===== src/rtl/uart_program_loader_pkg.sv =====
// Shared types and UART frame constants for the program loader.
package common;

  // UART frame shape: 8N1
  localparam int DATA_BITS = 8;
  localparam int STOP_BITS = 1;

  // Loader: collect word count, then stream words, then release the cpu
  typedef enum logic [1:0] {
    LD_LEN,
    LD_WORDS,
    LD_DONE
  } loader_state_e;

  // Receiver bit-level states
  typedef enum logic [1:0] {
    RX_IDLE,
    RX_START,
    RX_DATA,
    RX_STOP
  } rx_state_e;

endpackage


===== src/rtl/uart_rx.sv =====
// UART 8N1 receiver: input synchronizer, mid-bit sampling FSM,
// one-cycle byte_valid strobe and a sticky framing-error flag.
module uart_rx
  import common::*;
#(
  parameter int CLKS_PER_BIT = 868
) (
  input  logic                 clk,
  input  logic                 reset_n,
  input  logic                 rx,
  output logic                 byte_valid,
  output logic [DATA_BITS-1:0] byte_data,
  output logic                 frame_err
);

  localparam int CW    = $clog2(CLKS_PER_BIT + 1);
  localparam int BIT_W = $clog2(DATA_BITS);
  localparam logic [CW-1:0]    FULL_M1  = CW'(CLKS_PER_BIT - 1);
  localparam logic [CW-1:0]    HALF_M1  = CW'(CLKS_PER_BIT / 2 - 1);
  localparam logic [BIT_W-1:0] LAST_BIT = BIT_W'(DATA_BITS - 1);

  logic                 meta_q, meta_d;
  logic                 sync_q, sync_d;
  logic                 prev_q, prev_d;
  rx_state_e            state_q, state_d;
  logic [CW-1:0]        cnt_q, cnt_d;
  logic [BIT_W-1:0]     bit_q, bit_d;
  logic [DATA_BITS-1:0] shift_q, shift_d;
  logic                 valid_q, valid_d;
  logic                 ferr_q, ferr_d;

  // State registers; synchronizer chain resets to the idle (high) level
  always_ff @(posedge clk or negedge reset_n) begin
    if (!reset_n) begin
      meta_q  <= 1'b1;
      sync_q  <= 1'b1;
      prev_q  <= 1'b1;
      state_q <= RX_IDLE;
      cnt_q   <= '0;
      bit_q   <= '0;
      shift_q <= '0;
      valid_q <= 1'b0;
      ferr_q  <= 1'b0;
    end else begin
      meta_q  <= meta_d;
      sync_q  <= sync_d;
      prev_q  <= prev_d;
      state_q <= state_d;
      cnt_q   <= cnt_d;
      bit_q   <= bit_d;
      shift_q <= shift_d;
      valid_q <= valid_d;
      ferr_q  <= ferr_d;
    end
  end

  // Bit FSM: detect start edge, confirm at half-bit, then sample every full bit
  always_comb begin
    meta_d  = rx;
    sync_d  = meta_q;
    prev_d  = sync_q;
    state_d = state_q;
    cnt_d   = cnt_q;
    bit_d   = bit_q;
    shift_d = shift_q;
    valid_d = 1'b0;
    ferr_d  = ferr_q;
    case (state_q)
      RX_IDLE: begin
        if (prev_q && !sync_q) begin
          state_d = RX_START;
          cnt_d   = '0;
        end
      end
      RX_START: begin
        if (cnt_q == HALF_M1) begin
          cnt_d = '0;
          if (sync_q) begin
            state_d = RX_IDLE;   // too short to be a start bit
          end else begin
            state_d = RX_DATA;
            bit_d   = '0;
          end
        end else begin
          cnt_d = cnt_q + CW'(1);
        end
      end
      RX_DATA: begin
        if (cnt_q == FULL_M1) begin
          cnt_d   = '0;
          shift_d = {sync_q, shift_q[DATA_BITS-1:1]};
          if (bit_q == LAST_BIT) state_d = RX_STOP;
          else                   bit_d   = bit_q + BIT_W'(1);
        end else begin
          cnt_d = cnt_q + CW'(1);
        end
      end
      RX_STOP: begin
        if (cnt_q == FULL_M1) begin
          cnt_d   = '0;
          state_d = RX_IDLE;
          if (sync_q) valid_d = 1'b1;
          else        ferr_d  = 1'b1;
        end else begin
          cnt_d = cnt_q + CW'(1);
        end
      end
      default: state_d = RX_IDLE;
    endcase
  end

  assign byte_valid = valid_q;
  assign byte_data  = shift_q;
  assign frame_err  = ferr_q;

endmodule


===== src/rtl/uart_program_loader.sv =====
// Receives a length-prefixed little-endian program image over UART,
// writes it to program memory, then releases the cpu from reset.
module uart_program_loader
  import common::*;
#(
  parameter int CLKS_PER_BIT = 868,
  parameter int MEM_WORDS    = 1024
) (
  input  logic        clk,
  input  logic        reset_n,
  input  logic        io_rx,
  output logic        mem_write_enable,
  output logic [31:0] mem_byte_address,
  output logic [31:0] mem_write_data,
  output logic        cpu_reset_n,
  output logic        load_done,
  output logic        frame_error
);

  logic                 byte_valid;
  logic [DATA_BITS-1:0] byte_data;
  logic                 rx_frame_err;

  uart_rx #(.CLKS_PER_BIT(CLKS_PER_BIT)) u_rx (
    .clk        (clk),
    .reset_n    (reset_n),
    .rx         (io_rx),
    .byte_valid (byte_valid),
    .byte_data  (byte_data),
    .frame_err  (rx_frame_err)
  );

  loader_state_e state_q, state_d;
  logic [1:0]    byte_cnt_q, byte_cnt_d;
  logic [31:0]   asm_q, asm_d;
  logic [31:0]   n_q, n_d;
  logic [31:0]   addr_q, addr_d;
  logic [31:0]   wcnt_q, wcnt_d;
  logic [31:0]   wdata_q, wdata_d;
  logic          we_q, we_d;
  logic          word_done_q, word_done_d;
  logic          done_q, done_d;
  logic [31:0]   asm_next;

  // Each new byte lands in the top byte; after four shifts the first is at bits 7:0
  assign asm_next = {byte_data, asm_q[31:8]};

  // Loader registers
  always_ff @(posedge clk or negedge reset_n) begin
    if (!reset_n) begin
      state_q     <= LD_LEN;
      byte_cnt_q  <= '0;
      asm_q       <= '0;
      n_q         <= '0;
      addr_q      <= '0;
      wcnt_q      <= '0;
      wdata_q     <= '0;
      we_q        <= 1'b0;
      word_done_q <= 1'b0;
      done_q      <= 1'b0;
    end else begin
      state_q     <= state_d;
      byte_cnt_q  <= byte_cnt_d;
      asm_q       <= asm_d;
      n_q         <= n_d;
      addr_q      <= addr_d;
      wcnt_q      <= wcnt_d;
      wdata_q     <= wdata_d;
      we_q        <= we_d;
      word_done_q <= word_done_d;
      done_q      <= done_d;
    end
  end

  // Loader FSM: length header, word stream with write strobes, then done
  always_comb begin
    state_d     = state_q;
    byte_cnt_d  = byte_cnt_q;
    asm_d       = asm_q;
    n_d         = n_q;
    addr_d      = addr_q;
    wcnt_d      = wcnt_q;
    wdata_d     = wdata_q;
    we_d        = 1'b0;
    word_done_d = 1'b0;
    case (state_q)
      LD_LEN: begin
        if (byte_valid) begin
          asm_d      = asm_next;
          byte_cnt_d = byte_cnt_q + 2'd1;
          if (byte_cnt_q == 2'd3) begin
            n_d     = asm_next;
            addr_d  = '0;
            wcnt_d  = '0;
            state_d = (asm_next == 32'd0) ? LD_DONE : LD_WORDS;
          end
        end
      end
      LD_WORDS: begin
        // Advance address/count in the cycle the write is presented
        if (word_done_q) begin
          addr_d = addr_q + 32'd4;
          wcnt_d = wcnt_q + 32'd1;
          if (wcnt_q + 32'd1 == n_q) state_d = LD_DONE;
        end
        if (byte_valid) begin
          asm_d      = asm_next;
          byte_cnt_d = byte_cnt_q + 2'd1;
          if (byte_cnt_q == 2'd3) begin
            word_done_d = 1'b1;
            // Words beyond memory capacity are counted but never written
            if (wcnt_q < 32'(MEM_WORDS)) begin
              we_d    = 1'b1;
              wdata_d = asm_next;
            end
          end
        end
      end
      default: ;  // LD_DONE: ignore everything until reset
    endcase
    if (state_d != state_q) byte_cnt_d = '0;
    done_d = (state_d == LD_DONE);
  end

  assign mem_write_enable = we_q;
  assign mem_byte_address = addr_q;
  assign mem_write_data   = wdata_q;
  assign cpu_reset_n      = done_q;
  assign load_done        = done_q;
  assign frame_error      = rx_frame_err;

endmodule


===== config.mk =====
export PLATFORM = ihp-sg13g2
export DESIGN_NAME = uart_program_loader
export DESIGN_NICKNAME = d
export VERILOG_FILES = /design/src/rtl/uart_program_loader_pkg.sv /design/src/rtl/uart_rx.sv /design/src/rtl/uart_program_loader.sv
export SDC_FILE = /design/constraint.sdc
export NUM_CORES = 1
export LEC_CHECK = 0
export ABC_AREA = 1
export BUFFER_PORTS_ARGS = -buffer_cell sg13g2_buf_4
export CORE_ASPECT_RATIO = 1.2
export CORE_MARGIN = 25
export CORE_UTILIZATION = 55
export CTS_BUF_LIST = sg13g2_buf_8
export DETAILED_ROUTE_END_ITERATION = 10
export GPL_ROUTABILITY_DRIVEN = 0
export PLACE_DENSITY = 0.88
export SYNTH_ARGS = -nofsm -noshare
export SYNTH_HDL_FRONTEND = slang
export SYNTH_HIERARCHICAL = 1
export SYNTH_SLANG_ARGS = --single-unit

===== constraint.sdc =====
create_clock -name clk -period 3.45 [get_ports clk]
set_input_delay 0.5175 -clock clk [delete_from_list [all_inputs] [get_ports clk]]
set_output_delay 0.5175 -clock clk [all_outputs]
set_load 0.05 [all_outputs]

=== Word level (Yosys, flattened, before mapping) ===
Cells that the tools add are included.

* Register bits: 195
* Input bits: 3
* Output and inout port bits: 68

* $add $sub $neg: 5
* $lt $le $gt $ge: 1
* Equality and inequality tests: 21
* Multiplexer cells: 41
* Bitwise gates (word level): 1
* Reduce and logical (&&, ||, !) cells: 20

{| class="wikitable"
|+ Operators by type and width
! operator !! number
|-
| 32-bit 2-to-1 mux || 4
|-
| 32-bit one-hot mux with 2 select lines || 2
|-
| 32-bit by 1-bit adder with 32-bit output (second input constant) || 1
|-
| 32-bit by 3-bit adder with 32-bit output (second input constant) || 1
|-
| 32-bit == test || 1
|-
| 32-bit logical NOT || 1
|-
| 32-bit by 11-bit less-than comparator with 1-bit output (second input constant) || 1
|-
| 10-bit 2-to-1 mux || 3
|-
| 10-bit one-hot mux with 3 select lines || 1
|-
| 2-bit 2-to-1 mux || 14
|-
| 3-bit 2-to-1 mux || 4
|-
| 2-bit by 1-bit != test with 1-bit output (second input constant) || 6
|-
| 10-bit by 1-bit adder with 10-bit output (second input constant) || 1
|-
| 10-bit == test (second input constant) || 1
|-
| 10-bit by 9-bit == test with 1-bit output (second input constant) || 1
|-
| 1-bit 2-to-1 mux || 10
|-
| 5-bit AND reduction || 2
|-
| 2-bit == test (second input constant) || 4
|-
| 2-bit != test (second input constant) || 4
|-
| 2-bit one-hot mux with 4 select lines || 1
|-
| 4-bit AND reduction || 2
|-
| 2-bit nonzero test || 4
|-
| 3-bit one-hot mux with 2 select lines || 1
|-
| 2-bit AND reduction || 3
|-
| 12 further kinds || 16
|}

=== Depth between registers and ports, before layout ===
Gate-level depths: netlist of the first run.

* Depth after elaboration: 8
* Depth in mapped cells: 28
* Gate-level depth less buffers: 28

=== Modules after synthesis ===
Netlist of the first run, hierarchy kept.

{| class="wikitable"
|+ Modules (own cells, without submodules)
! module !! times used !! cells an instance !! area each (um^2)
|-
| uart_program_loader || 1 || 885 || 13646.1
|-
| uart_rx || 1 || 167 || 2505.7
|}

=== Least setup slack after synthesis of the first run ===
Ideal clock, no wire load.

* Path type: reg2reg
* Start point: register addr_q[3] (netlist: mem_byte_address[3])
* End point: register addr_q[31] (netlist: mem_byte_address[31])
* Library setup time: 0.130 ns
* Arrival: 2.579 ns
* Required time: 3.320 ns
* Setup slack: 0.741 ns
* Stages on the path, launching flop included: 29
* Buffers on the path: 0
* Cell sequence: dfrbpq_1 -> nand2_2 -> nor2b_1 -> nand2_1 -> nor2b_1 -> nand3_1 -> nor2b_1 -> nand3_1 -> nor2b_1 -> nand2_2 -> nor2_2 -> nand2_2 -> nor2_1 -> nand2_2 -> nor2_1 -> nand2_2 -> nor2_1 -> nand2_1 -> nor2_1 -> nand2_2 -> nor2_1 -> nand2_2 -> nor2_1 -> nand2_2 -> nor2_2 -> nand2_2 -> nor2_2 -> a21oi_1 -> nor3_1

* Cells in the longest elaborated chain, start to end: 3

{| class="wikitable"
|+ RTL lines
! item !! line !! text
|-
| from (decl) || uart_program_loader.sv:37 || <nowiki>logic [31:0] addr_q, addr_d;</nowiki>
|-
| from (signal assigned) || uart_program_loader.sv:66 || <nowiki>addr_q <= addr_d;</nowiki>
|-
| 32-bit by 3-bit adder with 32-bit output || uart_program_loader.sv:102 || <nowiki>addr_d = addr_q + 32'd4;</nowiki>
|-
| 32-bit 2-to-1 mux || uart_program_loader.sv:101 || <nowiki>if (word_done_q) begin</nowiki>
|-
| 32-bit one-hot mux with 2 select lines || uart_program_loader.sv:86 || <nowiki>case (state_q)</nowiki>
|}

No other way between the ends. The select of a mux whose other input is x is not followed.
A chain may end at the register's enable or synchronous reset.

=== Final worst setup path of the first run ===
* Start point: register wcnt_q[0]
* End point: register byte_cnt_q[0]

* Cells in the longest elaborated chain, start to end: 8
* Elaborated cells between the ends (all ways): 10
* Those cells by class: add/sub (1); eq/ne (2); mux (4); reduce/logical (3)

{| class="wikitable"
|+ RTL lines
! item !! line !! text
|-
| from (decl) || uart_program_loader.sv:38 || <nowiki>logic [31:0] wcnt_q, wcnt_d;</nowiki>
|-
| from (signal assigned) || uart_program_loader.sv:67 || <nowiki>wcnt_q <= wcnt_d;</nowiki>
|-
| 32-bit by 1-bit adder with 32-bit output * || uart_program_loader.sv:104 || <nowiki>if (wcnt_q + 32'd1 == n_q) state_d = LD_DONE;</nowiki>
|-
| 32-bit == test * || uart_program_loader.sv:104 ||
|-
| 2-bit 2-to-1 mux * || uart_program_loader.sv:104 ||
|-
| 2-bit 2-to-1 mux * || uart_program_loader.sv:101 ||
|-
| 2-bit one-hot mux with 2 select lines * || uart_program_loader.sv:86 ||
|-
| 2-bit != test * || uart_program_loader.sv:121 || <nowiki>if (state_d != state_q) byte_cnt_d = '0;</nowiki>
|-
| 2-bit nonzero test (no source line) || - ||
|-
| 2-bit AND reduction (no source line) || - ||
|-
| to (signal assigned) || uart_program_loader.sv:63 || <nowiki>byte_cnt_q <= byte_cnt_d;</nowiki>
|-
| to (decl) || uart_program_loader.sv:34 || <nowiki>logic [1:0] byte_cnt_q, byte_cnt_d;</nowiki>
|}

Mark *: on every way between the ends. The rest lies on a longest branch, timed or not.

==> impl_summary.log, run 1 <==
[metrics] Cell variety after synth: 32
[metrics] global routing usage summed across all routing layers: 0.0781
[metrics] count of yosys warnings during synthesis: 4
[metrics] synthesized-area fraction occupied by and/or/nand/nor cells: 0.257
[metrics] top cells by area in the synthesized netlist: sg13g2_dfrbpq_1 (56%), sg13g2_nand2_1 (12%), sg13g2_o21ai_1 (8.4%)
[metrics] dominant combinational cell family by area after synthesis: simple AND/OR/NAND/NOR gates
[metrics] fraction of layout cells with a size suffix above 1: 0.124
[metrics] number of gates resized after cts: 0
[metrics] largest voltage drop on the vdd net: 0.00390 V
[metrics] Worst R2R Path Depth: 20
[metrics] max-slew violation count: 0
[metrics] area of the die: 49100 um2
[metrics] share of the synthesized area in the top cell type: 0.561
[metrics] beginning of the worst register-to-register path: wcnt_q[0]$_DFFE_PN0P_
[metrics] Core ar.: 28800 um2
[metrics] largest fanout on the critical path: 7
[metrics] shortest clock period the worst path allows after layout: 3080 ps
[metrics] required time of the critical path: 3630 ps
[metrics] number of max-fanout violations in the final report: 1
[metrics] clk slew on worst S/H paths: 30 ps
[metrics] width of the die: 206 um
[metrics] maximum level of the CTS H-tree: 5
[metrics] number of sinks on the clock net: 185
[metrics] largest area contributor in the netlist: sg13g2_dfrbpq_1
[metrics] max-capacitance violation count: 0
[metrics] floorplan die height: 238 um
[metrics] ANT cells: 0
[metrics] placed insts: 1152
[metrics] remaining global-route overflow: 0
[metrics] worst rel slew slack: 0.833
[metrics] total area of sequential cells: 9060 um2
[metrics] outcome: finished, violations left
[metrics] number of tap cells inserted: 0
[metrics] Gate Count Post-Synth: 1052
[metrics] worst-case clock buffer depth: 3
[metrics] largest net degree at the start of global routing: 17
[metrics] Routed WL: 28800 um
[metrics] CTS tree: built
[metrics] library cell used as clock root buffer: sg13g2_buf_8
[metrics] actual transition at the worst max-transition pin: 419 ps
[metrics] Leak: 763 nW
[metrics] TritonCTS Buffers: 49
[metrics] area of all placed cells without fillers: 18600 um2
[metrics] port buffer count: 68
[metrics] cell area after placement: 17300 um2
[metrics] part of the Yosys area used for sequential elements: 0.561
[metrics] number of stages on the worst hold path: 0
[metrics] Hold Violations, Final: 0
[metrics] antenna violations before repair: 0
[metrics] Post-Route Setup TNS: 0 ps
[metrics] setup violators final: 0
[metrics] area of the mapped netlist: 16200 um2
[metrics] via count of the first global-routing pass: 7185
[metrics] nature of the critical path endpoint: register
[metrics] PwrDens: 259 nW/um2
[metrics] fin crit share: 0.891
[metrics] number of ports placed on the die boundary: 71
[metrics] drt drc: 0
[metrics] CP startpoint kind: register
[metrics] fmax: 325 MHz
[metrics] number of standard-cell rows in the floorplan: 49
[metrics] Non-Filler Instances: 1209
[metrics] number of optimization iterations in the first detailed-route pass: 5
[metrics] HP Start: u_rx/meta_q$_DFF_PN1_
[metrics] clock skew: 8.71 ps
[metrics] hold crit path type: reg -> reg
[metrics] initial core utilization: 0.561
[metrics] post-synthesis sequential element count: 185
[metrics] hold-critical path endpoint: u_rx/prev_d$_DFF_PN1_
[metrics] failing checks: max-fanout violations
[metrics] Worst Path Class, Setup: reg -> reg
[metrics] compound-cell area share of the yosys netlist: 0.0930
[metrics] post-route ant nets: 0
[metrics] Final nets: 1207
[metrics] post-detail-place hpwl: 21800 um
[metrics] mux cell area share after synthesis: 0
[metrics] slack of the worst reg-to-reg path: 370 ps
[metrics] number of vias after detailed routing: 7514
[metrics] violation count after the first detailed-route iteration: 413
[metrics] arrival time at the worst endpoint: 3260 ps
[metrics] RSZ-0062 raised after global routing: no
[metrics] area of the multi-input gates: 6050 um2
[metrics] global-route wire length before repair: 45700 um
[metrics] xor/xnor share of the synthesized area: 0.0243
[metrics] worst-skew pair later-pin latency: 310 ps
[metrics] Syn Area/Cell: 15.4 um2
[metrics] area growth from synthesis to layout: 14.9%
[metrics] worst flop-to-flop path endpoint: byte_cnt_q[0]$_DFFE_PN0P_
[metrics] post-detailed-route wirelength per cell: 23.8 um
[metrics] per-cell via count in the routed design: 6.22
[metrics] fill cell count: 1376
==> synth_stat cells <==
master and count:
sg13g2_nor2b_1 9, sg13g2_nand3b_1 2, sg13g2_dfrbpq_1 185, sg13g2_and4_1 1
sg13g2_and3_1 1, sg13g2_nand2b_1 10, sg13g2_tielo 1, sg13g2_nor2b_2 1
sg13g2_nand2_1 265, sg13g2_nor3_2 6, sg13g2_inv_4 1, sg13g2_a21oi_1 11
sg13g2_inv_1 124, sg13g2_nand4_1 25, sg13g2_nor2_2 7, sg13g2_and2_1 6
sg13g2_buf_1 39, sg13g2_buf_2 2, sg13g2_xor2_1 10, sg13g2_a21oi_2 1
sg13g2_inv_2 1, sg13g2_a21o_1 1, sg13g2_nor2_1 62, sg13g2_nor4_1 6
sg13g2_nor3_1 29, sg13g2_nand3_1 62, sg13g2_nand2_2 14, sg13g2_buf_4 1
sg13g2_buf_8 1, sg13g2_a221oi_1 1, sg13g2_xnor2_1 17, sg13g2_o21ai_1 150
==> critical path: stages, from the launching register on <==
cell	delay (ps)
sg13g2_dfrbpq_1	250
sg13g2_nand2_2	130
sg13g2_nor3_2	110
sg13g2_nand4_1	210
sg13g2_nor3_2	150
sg13g2_nand4_1	270
sg13g2_nor3_2	110
sg13g2_nand4_1	190
sg13g2_nor3_2	130
sg13g2_nand4_1	270
sg13g2_nor2_1	150
sg13g2_nand3_1	190
sg13g2_nand2_1	110
sg13g2_nand2b_1	80
sg13g2_nand2_1	50
sg13g2_nand3_1	90
sg13g2_nor3_1	130
sg13g2_nand3_1	120
sg13g2_buf_4	110
sg13g2_nand3_1	40
sg13g2_nand2_1	60
==> where the power goes <==
group          total, W  internal (W)  switching (W)
sequential      0.00298       0.00295      0.0000258
clock           0.00165       0.00105       0.000603
combinational  0.000183     0.0000528       0.000130
total           0.00481       0.00405       0.000759
==> placed cells by master, fill, tap and decap left out <==
cell	n
sg13g2_dfrbpq_1	185
sg13g2_buf_8	49
sg13g2_and3_1	1
sg13g2_a21o_1	1
sg13g2_inv_4	1
sg13g2_inv_1	131
sg13g2_nand2_1	265
sg13g2_nand2b_1	10
sg13g2_buf_1	73
sg13g2_nor2b_2	1
sg13g2_nor3_2	6
sg13g2_xor2_1	10
sg13g2_inv_2	1
sg13g2_buf_4	69
sg13g2_a21oi_1	11
sg13g2_and2_1	6
sg13g2_nor2b_1	9
sg13g2_and4_1	1
sg13g2_nor4_1	6
sg13g2_nor2_1	62
sg13g2_nor2_2	7
sg13g2_tielo	2
sg13g2_a221oi_1	1
sg13g2_a21oi_2	1
sg13g2_xnor2_1	17
sg13g2_nand4_1	25
sg13g2_nand3_1	62
sg13g2_buf_2	1
sg13g2_nand3b_1	2
sg13g2_nand2_2	14
sg13g2_nor3_1	29
sg13g2_o21ai_1	150
==> final cells by class <==
class | instances | area share
clock buffer | 49 | 0.0623
clock inverter | 7 | 0.00205
inverter | 126 | 0.0374
multi-input combinational | 697 | 0.326
sequential | 185 | 0.488
tie | 2 | 0.000782
timing repair buffer | 143 | 0.0830
==> worst max-delay path by stage <==
stage	slack, ps	from	end	cells after the start
finish	370	wcnt_q[0]$_DFFE_PN0P_	byte_cnt_q[0]$_DFFE_PN0P_	20
global route	30	wcnt_q[0]$_DFFE_PN0P_	byte_cnt_q[0]$_DFFE_PN0P_	18
CTS	320	wcnt_q[0]$_DFFE_PN0P_	byte_cnt_q[0]$_DFFE_PN0P_	19
detailed placement	380	wcnt_q[0]$_DFFE_PN0P_	byte_cnt_q[0]$_DFFE_PN0P_	19
global placement	570	wcnt_q[0]$_DFFE_PN0P_	byte_cnt_q[1]$_DFFE_PN0P_	18
floorplan	740	mem_byte_address[3]$_DFFE_PN0P_	mem_byte_address[31]$_DFFE_PN0P_	28
==> logic make-up (layout without fill, tap and decap cells) <==
logic type | Yosys count | after routing
simple gates | 506 | 506
buf+inv | 169 | 325
flops | 185 | 185
xor+xnor | 27 | 27
other cells | 1 | 2
compound gates | 164 | 164
==> registers in the layout, indices dropped and copies added, names as in the netlist, 3 cells and up <==
| name | flops |
|---|---|
| u_rx/byte_data | 8 |
| mem_write_data | 32 |
| mem_byte_address | 30 |
| wcnt_q | 32 |
| u_rx/bit_q | 3 |
| u_rx/cnt_q | 10 |
| asm_q | 24 |
| n_q | 32 |
==> stage by stage <==
stage                     worst slack (ps)   util  hold WS (ps)  total power, W
after floorplan                        741      -           184         0.00311
after global placement                 573  0.602           186         0.00317
after detailed placement               376  0.602           188         0.00318
after CTS                              323  0.644           201         0.00481
after global routing                  28.5  0.644           204         0.00493
final                                  375  0.644           199         0.00481
==> metal layers <==
| metal | global-route usage | wire length (um) | vias up |
|---|---|---|---|
| Metal1 | - | - | 3848 |
| Metal2 | 0.203 | 15700 | 3454 |
| Metal3 | 0.117 | 12000 | 212 |
| Metal4 | 0.000881 | 1130 | 0 |
| Metal5 | 0 | 0 | - |
==> repair_timing <==
action	4_1_cts	5_1_grt
hold buffers	0	0
hold endpoints to repair	0	0
setup buffers	0	1
endpoints found under the setup margin	0	5
(Power assumes the default switching activity.)
==> run 2: changes to the inputs <==
--- a/config.mk
+++ b/config.mk
@@ -14,6 +14,7 @@
 export DETAILED_ROUTE_END_ITERATION = 10
 export GPL_ROUTABILITY_DRIVEN = 0
 export PLACE_DENSITY = 0.88
+export REMOVE_ABC_BUFFERS = 1
 export SYNTH_ARGS = -nofsm -noshare
 export SYNTH_HDL_FRONTEND = slang
 export SYNTH_HIERARCHICAL = 1
==> constraint.sdc (replaced) <==
create_clock -name clk -period 3.45 [get_ports clk]
set_input_delay 0.5175 -clock clk [delete_from_list [all_inputs] [get_ports clk]]
set_output_delay 0.5175 -clock clk [all_outputs]
set_load 0.1 [all_outputs]
==> run 2 against run 1 <==
- the flow still finishes with violations (max-fanout violations)
- setup slack lost 42 ps
- critical path depth unchanged
- register-to-register slack got worse by 40 ps
- fmax down 1.3%
==> impl_summary.log, run 2 (synthesis results as in run 1) <==
[metrics] Leak: 762 nW
[metrics] actual transition at the worst max-transition pin: 419 ps
[metrics] PwrDens: 259 nW/um2
[metrics] clock power share: 0.343
[metrics] total setup buffers inserted after CTS: 0
[metrics] most frequent standard cell in the layout excluding fill and tap cells: sg13g2_nand2_1
[metrics] nature of the critical path endpoint: register
[metrics] number of gates resized after cts: 0
[metrics] Worst R2R Path Depth: 20
[metrics] violation count after the first detailed-route iteration: 524
[metrics] number of tap cells inserted: 0
[metrics] TritonCTS Buffers: 49
[metrics] failing checks: max-fanout violations
[metrics] antenna violations before repair: 0
[metrics] worst-case clock buffer depth: 3
[metrics] largest net degree at the start of global routing: 17
[metrics] floorplan die height: 238 um
[metrics] Non-Filler Instances: 1208
[metrics] crit path max-delay cell type: sg13g2_nand3_1
[metrics] core occupancy in the finished layout: 0.644
[metrics] number of stages on the worst hold path: 0
[metrics] sum of internal, switching and leakage power: 0.00481 W
[metrics] share of power burned in combinational logic: 0.038
[metrics] post-cts hold buffer count: 0
[metrics] largest stage delay on the critical path: 270 ps
[metrics] placed insts: 1150
[metrics] largest voltage drop on the vdd net: 0.00625 V
[metrics] Final nets: 1206
[metrics] clock skew: 11.7 ps
[metrics] largest fanout on the critical path: 7
[metrics] fraction of layout cells with a size suffix above 1: 0.123
[metrics] initial core utilization: 0.561
[metrics] Worst Path Class, Setup: reg -> reg
[metrics] remaining global-route overflow: 0
[metrics] post-route ant nets: 0
[metrics] max-slew violation count: 0
[metrics] number of standard-cell rows in the floorplan: 49
[metrics] number of optimization iterations in the first detailed-route pass: 4
[metrics] global-route wire length before repair: 45900 um
[metrics] outcome: finished, violations left
[metrics] number of max-fanout violations in the final report: 1
[metrics] fin crit share: 0.903
[metrics] worst rel slew slack: 0.833
[metrics] post-detailed-route wirelength per cell: 23.7 um
[metrics] CP startpoint kind: register
[metrics] max-capacitance violation count: 0
[metrics] Routed WL: 28600 um
[metrics] arrival time at the worst endpoint: 3300 ps
[metrics] per-cell via count in the routed design: 6.13
[metrics] Core ar.: 28800 um2
[metrics] shortest clock period the worst path allows after layout: 3120 ps
[metrics] switch share: 0.158
[metrics] area of the die: 49100 um2
[metrics] sequential fraction of design power: 0.619
[metrics] clk slew on worst S/H paths: 30 ps
[metrics] via count of the first global-routing pass: 7211
[metrics] switching power of the nets: 0.000760 W
[metrics] ANT cells: 0
[metrics] library cell used as clock root buffer: sg13g2_buf_8
[metrics] CP cell instances: nand3_1, nor3_2, nand4_1, nor3_1, nand4_1, nor3_1, nand4_1, buf_2, nor3_1, nand3_1, nor2_1, nand2_1, nand2_1, nand3_1, nand2_1, nand3_1, nor3_1, nand3_1, nand3_1, nand2_1
[metrics] cell type with the highest occurrence count on the critical path: sg13g2_nand3_1
[metrics] fmax: 321 MHz
[metrics] number of ports placed on the die boundary: 71
[metrics] CTS tree: built
[metrics] drt drc: 0
[metrics] maximum level of the CTS H-tree: 5
[metrics] required time of the critical path: 3630 ps
[metrics] number of vias after detailed routing: 7401
[metrics] global routing usage summed across all routing layers: 0.0777
[metrics] worst-skew pair later-pin latency: 310 ps
[metrics] RSZ-0062 raised after global routing: no
[metrics] number of sinks on the clock net: 185
[metrics] setup violators final: 0
[metrics] area growth from synthesis to layout: 14.8%
[metrics] Hold Violations, Final: 0
[metrics] width of the die: 206 um
[metrics] hold crit path type: reg -> reg
[metrics] post-detail-place hpwl: 21700 um
[metrics] leading cell types in the layout, fill and taps excluded: sg13g2_nand2_1 (265), sg13g2_dfrbpq_1 (185), sg13g2_o21ai_1 (150)
[metrics] internal power: 0.00405 W
[metrics] port buffer count: 68
[run 2: changes by cell type in the layout (fill, tap and decap cells not counted), sizes merged]
cell,change
buf,-1
[run 2: layout make-up]
type	instances	area, um2
Fill cell	1394	10300
Timing Repair Buffer	142	1530
Clock inverter	7	38.1
Sequential cell	185	9060
Clock buffer	49	1160
Multi-Input combinational cell	697	6050
Tie cell	2	14.5
Inverter	126	693
[run 2: metrics by stage]
stage                     hold WS, ps  worst slack (ps)  cell area [um2]  TNS, ps
after floorplan                   184              -724            15800   -11900
after global placement            185               554            17300        0
after detailed placement          197               394            17300        0
after CTS                         208               366            18500        0
after global routing              209              35.9            18500        0
final                             206               333            18500        0
[run 2: worst paths after layout]
check / from / end / slack, ps
setup / recovery: wcnt_q[0]$_DFFE_PN0P_ / byte_cnt_q[1]$_DFFE_PN0P_ / 330
hold / removal: u_rx/meta_q$_DFF_PN1_ / u_rx/prev_d$_DFF_PN1_ / 210
setup reg to reg: wcnt_q[0]$_DFFE_PN0P_ / byte_cnt_q[1]$_DFFE_PN0P_ / 330
hold reg to reg: u_rx/meta_q$_DFF_PN1_ / u_rx/prev_d$_DFF_PN1_ / 210
max in group asynchronous: reset_n / mem_write_data[8]$_DFFE_PN0P_ / 2000
min in group asynchronous: reset_n / wcnt_q[21]$_DFFE_PN0P_ / 440
[run 2: layer usage]
metal / wire (um) / global-route usage / up-vias
Metal1: - / - / 3859
Metal2: 15800 / 0.206 / 3345
Metal4: 1160 / 0.00106 / 0
Metal5: 0 / 0 / -
Metal3: 11700 / 0.113 / 197
[run 2: critical path: cells and delay by family, from the launching register on]
family | cells | cell delay, ps
buffers and inverters | 1 | 120
AND/OR/NAND/NOR | 19 | 2630
flip-flops | 1 | 250
[run 2: power by group through the flow]
stage	sequential, W	combinational [W]	clock (W)
after floorplan	0.00300	0.000118	0
after global placement	0.00300	0.000175	0
after detailed placement	0.00300	0.000178	0
after CTS	0.00298	0.000180	0.00167
after global routing	0.00298	0.000204	0.00176
final	0.00298	0.000181	0.00165
==> run 3: changes to the inputs <==
==> constraint.sdc (replaced) <==
create_clock -name clk -period 3.85 [get_ports clk]
set_input_delay 0.5775 -clock clk [delete_from_list [all_inputs] [get_ports clk]]
set_output_delay 0.5775 -clock clk [all_outputs]
set_load 0.1 [all_outputs]
==> run 3 against run 2 <==
- the run still ends with max-fanout violations unresolved
- first-iteration DRC count down 14%
- final cell count about the same
- setup slack gained 410 ps
- flip-flop and latch count is the same
- fmax is 0.18% higher
- sequential share of layout area hardly changed
- clock skew fell by 6.1 ps
- critical path type unchanged
- critical endpoint unchanged
- largest cell class unchanged
- largest power group unchanged
==> impl_summary.log, run 3 (synthesis results as in run 1) <==
[metrics] clock skew: 5.62 ps
[metrics] sum of internal, switching and leakage power: 0.00431 W
[metrics] Worst Path Class, Setup: reg -> reg
[metrics] post-cts hold buffer count: 0
[metrics] outcome: finished, violations left
[metrics] fmax: 321 MHz
[metrics] count of cell instances traversed by the critical path: 19
[metrics] number of tap cells inserted: 0
[metrics] number of sinks on the clock net: 185
[metrics] number of standard-cell rows in the floorplan: 49
[metrics] HP Start: u_rx/meta_q$_DFF_PN1_
[metrics] Worst R2R Path Depth: 19
[metrics] hold-critical path endpoint: u_rx/prev_d$_DFF_PN1_
[metrics] floorplan die height: 238 um
[metrics] beginning of the worst register-to-register path: wcnt_q[0]$_DFFE_PN0P_
[metrics] post-detailed-route wirelength per cell: 23.3 um
[metrics] CP cell instances: nand2_2, nor3_2, nand4_1, nor3_2, nand4_1, nor3_2, nand4_1, nor3_2, nand4_1, nor3_2, nand2_1, nand2_1, nand2b_1, nand2_1, nand3_1, nor3_1, nand3_1, nand3_1, nand2_1
[metrics] number of stages on the worst hold path: 0
[metrics] drt drc: 0
[metrics] setup violators final: 0
[metrics] post-detail-place hpwl: 21300 um
[metrics] number of optimization iterations in the first detailed-route pass: 5
[metrics] number of ports placed on the die boundary: 71
[metrics] port buffer count: 68
[metrics] largest voltage drop on the vdd net: 0.00336 V
[metrics] PwrDens: 233 nW/um2
[metrics] antenna violations before repair: 0
[metrics] total setup buffers inserted after CTS: 0
[metrics] cell type with the highest occurrence count on the critical path: sg13g2_nor3_2
[metrics] nature of the critical path endpoint: register
[metrics] violation count after the first detailed-route iteration: 451
[metrics] ANT cells: 0
[metrics] Core ar.: 28800 um2
[metrics] worst-case clock buffer depth: 3
[metrics] fin crit share: 0.808
[metrics] remaining global-route overflow: 0
[metrics] width of the die: 206 um
[metrics] shortest clock period the worst path allows after layout: 3110 ps
[metrics] initial core utilization: 0.561
[metrics] number of max-fanout violations in the final report: 1
[metrics] worst rel slew slack: 0.835
[metrics] area of the die: 49100 um2
[metrics] max-capacitance violation count: 0
[metrics] Hold Violations, Final: 0
[metrics] largest net degree at the start of global routing: 17
[metrics] worst-skew pair later-pin latency: 310 ps
[metrics] global-route wire length before repair: 45600 um
[metrics] failing checks: max-fanout violations
[metrics] crit path max-delay cell type: sg13g2_nand4_1
[metrics] per-cell via count in the routed design: 6.17
[metrics] Leak: 763 nW
[metrics] post-route ant nets: 0
[metrics] library cell used as clock root buffer: sg13g2_buf_8
[metrics] number of gates resized after cts: 0
[metrics] Crit path buffers/inverters: 0
[metrics] TritonCTS Buffers: 49
[metrics] RSZ-0062 raised after global routing: no
[metrics] Post-Route Setup TNS: 0 ps
[metrics] worst flop-to-flop path endpoint: byte_cnt_q[1]$_DFFE_PN0P_
[metrics] max-slew violation count: 0
[metrics] actual transition at the worst max-transition pin: 414 ps
[metrics] number of vias after detailed routing: 7444
[metrics] fraction of layout cells with a size suffix above 1: 0.123
[metrics] largest stage delay on the critical path: 290 ps
[metrics] CP startpoint kind: register
[metrics] clk slew on worst S/H paths: 30 ps
[metrics] slack of the worst reg-to-reg path: 740 ps
[metrics] fill cell count: 1384
[metrics] most frequent standard cell in the layout excluding fill and tap cells: sg13g2_nand2_1
[metrics] Final nets: 1205
[metrics] CTS tree: built
[metrics] hold crit path type: reg -> reg
[metrics] global routing usage summed across all routing layers: 0.0771
[metrics] leading cell types in the layout, fill and taps excluded: sg13g2_nand2_1 (265), sg13g2_dfrbpq_1 (185), sg13g2_o21ai_1 (150)
[metrics] via count of the first global-routing pass: 7228
[metrics] maximum level of the CTS H-tree: 5
[metrics] Routed WL: 28200 um
[metrics] area growth from synthesis to layout: 14.7%
[metrics] Post-Route Hold Slack: 191 ps
[metrics] required time of the critical path: 4040 ps
[metrics] arrival time at the worst endpoint: 3300 ps
[metrics] kind of cell with the highest combined delay on the critical path: simple AND/OR/NAND/NOR gates
[metrics] largest fanout on the critical path: 7
## run 3: worst max-delay path by stage
| stage | from | to | slack (ps) |
|---|---|---|---|
| after floorplan | state_q[1]$_DFF_PN0_ | mem_byte_address[12]$_DFFE_PN0P_ | -320 |
| after global placement | wcnt_q[0]$_DFFE_PN0P_ | byte_cnt_q[1]$_DFFE_PN0P_ | 970 |
| after detailed placement | wcnt_q[0]$_DFFE_PN0P_ | byte_cnt_q[1]$_DFFE_PN0P_ | 790 |
| final | wcnt_q[0]$_DFFE_PN0P_ | byte_cnt_q[1]$_DFFE_PN0P_ | 740 |
| after global routing | wcnt_q[0]$_DFFE_PN0P_ | byte_cnt_q[1]$_DFFE_PN0P_ | 380 |
| after CTS | wcnt_q[0]$_DFFE_PN0P_ | byte_cnt_q[1]$_DFFE_PN0P_ | 790 |
## run 3: layer usage
metal / global-route usage / vias up / wire, um
Metal1: - / 3851 / -
Metal2: 0.201 / 3353 / 15400
Metal3: 0.114 / 238 / 11600
Metal4: 0.00203 / 2 / 1190
Metal5: 0 / - / 7
## run 3: metrics by stage
| step | util | instance area, um2 | setup WS (ps) | std cells |
|---|---|---|---|---|
| CTS | 0.643 | 18500 | 788 | 1207 |
| global route | 0.643 | 18500 | 381 | 1207 |
| finish | 0.643 | 18500 | 739 | 1207 |
| global placement | 0.602 | 17300 | 966 | 1151 |
| floorplan | - | 15800 | -324 | 1010 |
| detailed placement | 0.602 | 17300 | 788 | 1151 |
## run 3: final cells by class
class	instances	area, um2	share of cell area
Clock buffer	49	1160	0.0624
Clock inverter	7	38.1	0.00206
Inverter	126	693	0.0374
Multi-Input combinational cell	697	6050	0.326
Sequential cell	185	9060	0.489
Tie cell	2	14.5	0.000783
Timing Repair Buffer	141	1520	0.0819
## run 3: worst reg2reg max path, stage by stage (launching register included)
cell and delay (ps):
sg13g2_dfrbpq_1 250, sg13g2_nand2_2 140, sg13g2_nor3_2 110, sg13g2_nand4_1 220, sg13g2_nor3_2 170, sg13g2_nand4_1 290, sg13g2_nor3_2 120, sg13g2_nand4_1 190
sg13g2_nor3_2 130, sg13g2_nand4_1 240, sg13g2_nor3_2 180, sg13g2_nand2_1 140, sg13g2_nand2_1 80, sg13g2_nand2b_1 60, sg13g2_nand2_1 40, sg13g2_nand3_1 70
sg13g2_nor3_1 160, sg13g2_nand3_1 260, sg13g2_nand3_1 100, sg13g2_nand2_1 50
## run 3: power by group
group | switching, W | internal (W) | total (W)
Sequential | 0.0000238 | 0.00264 | 0.00267
Combinational | 0.000116 | 0.0000470 | 0.000163
Clock | 0.000543 | 0.000937 | 0.00148
Total | 0.000683 | 0.00363 | 0.00431
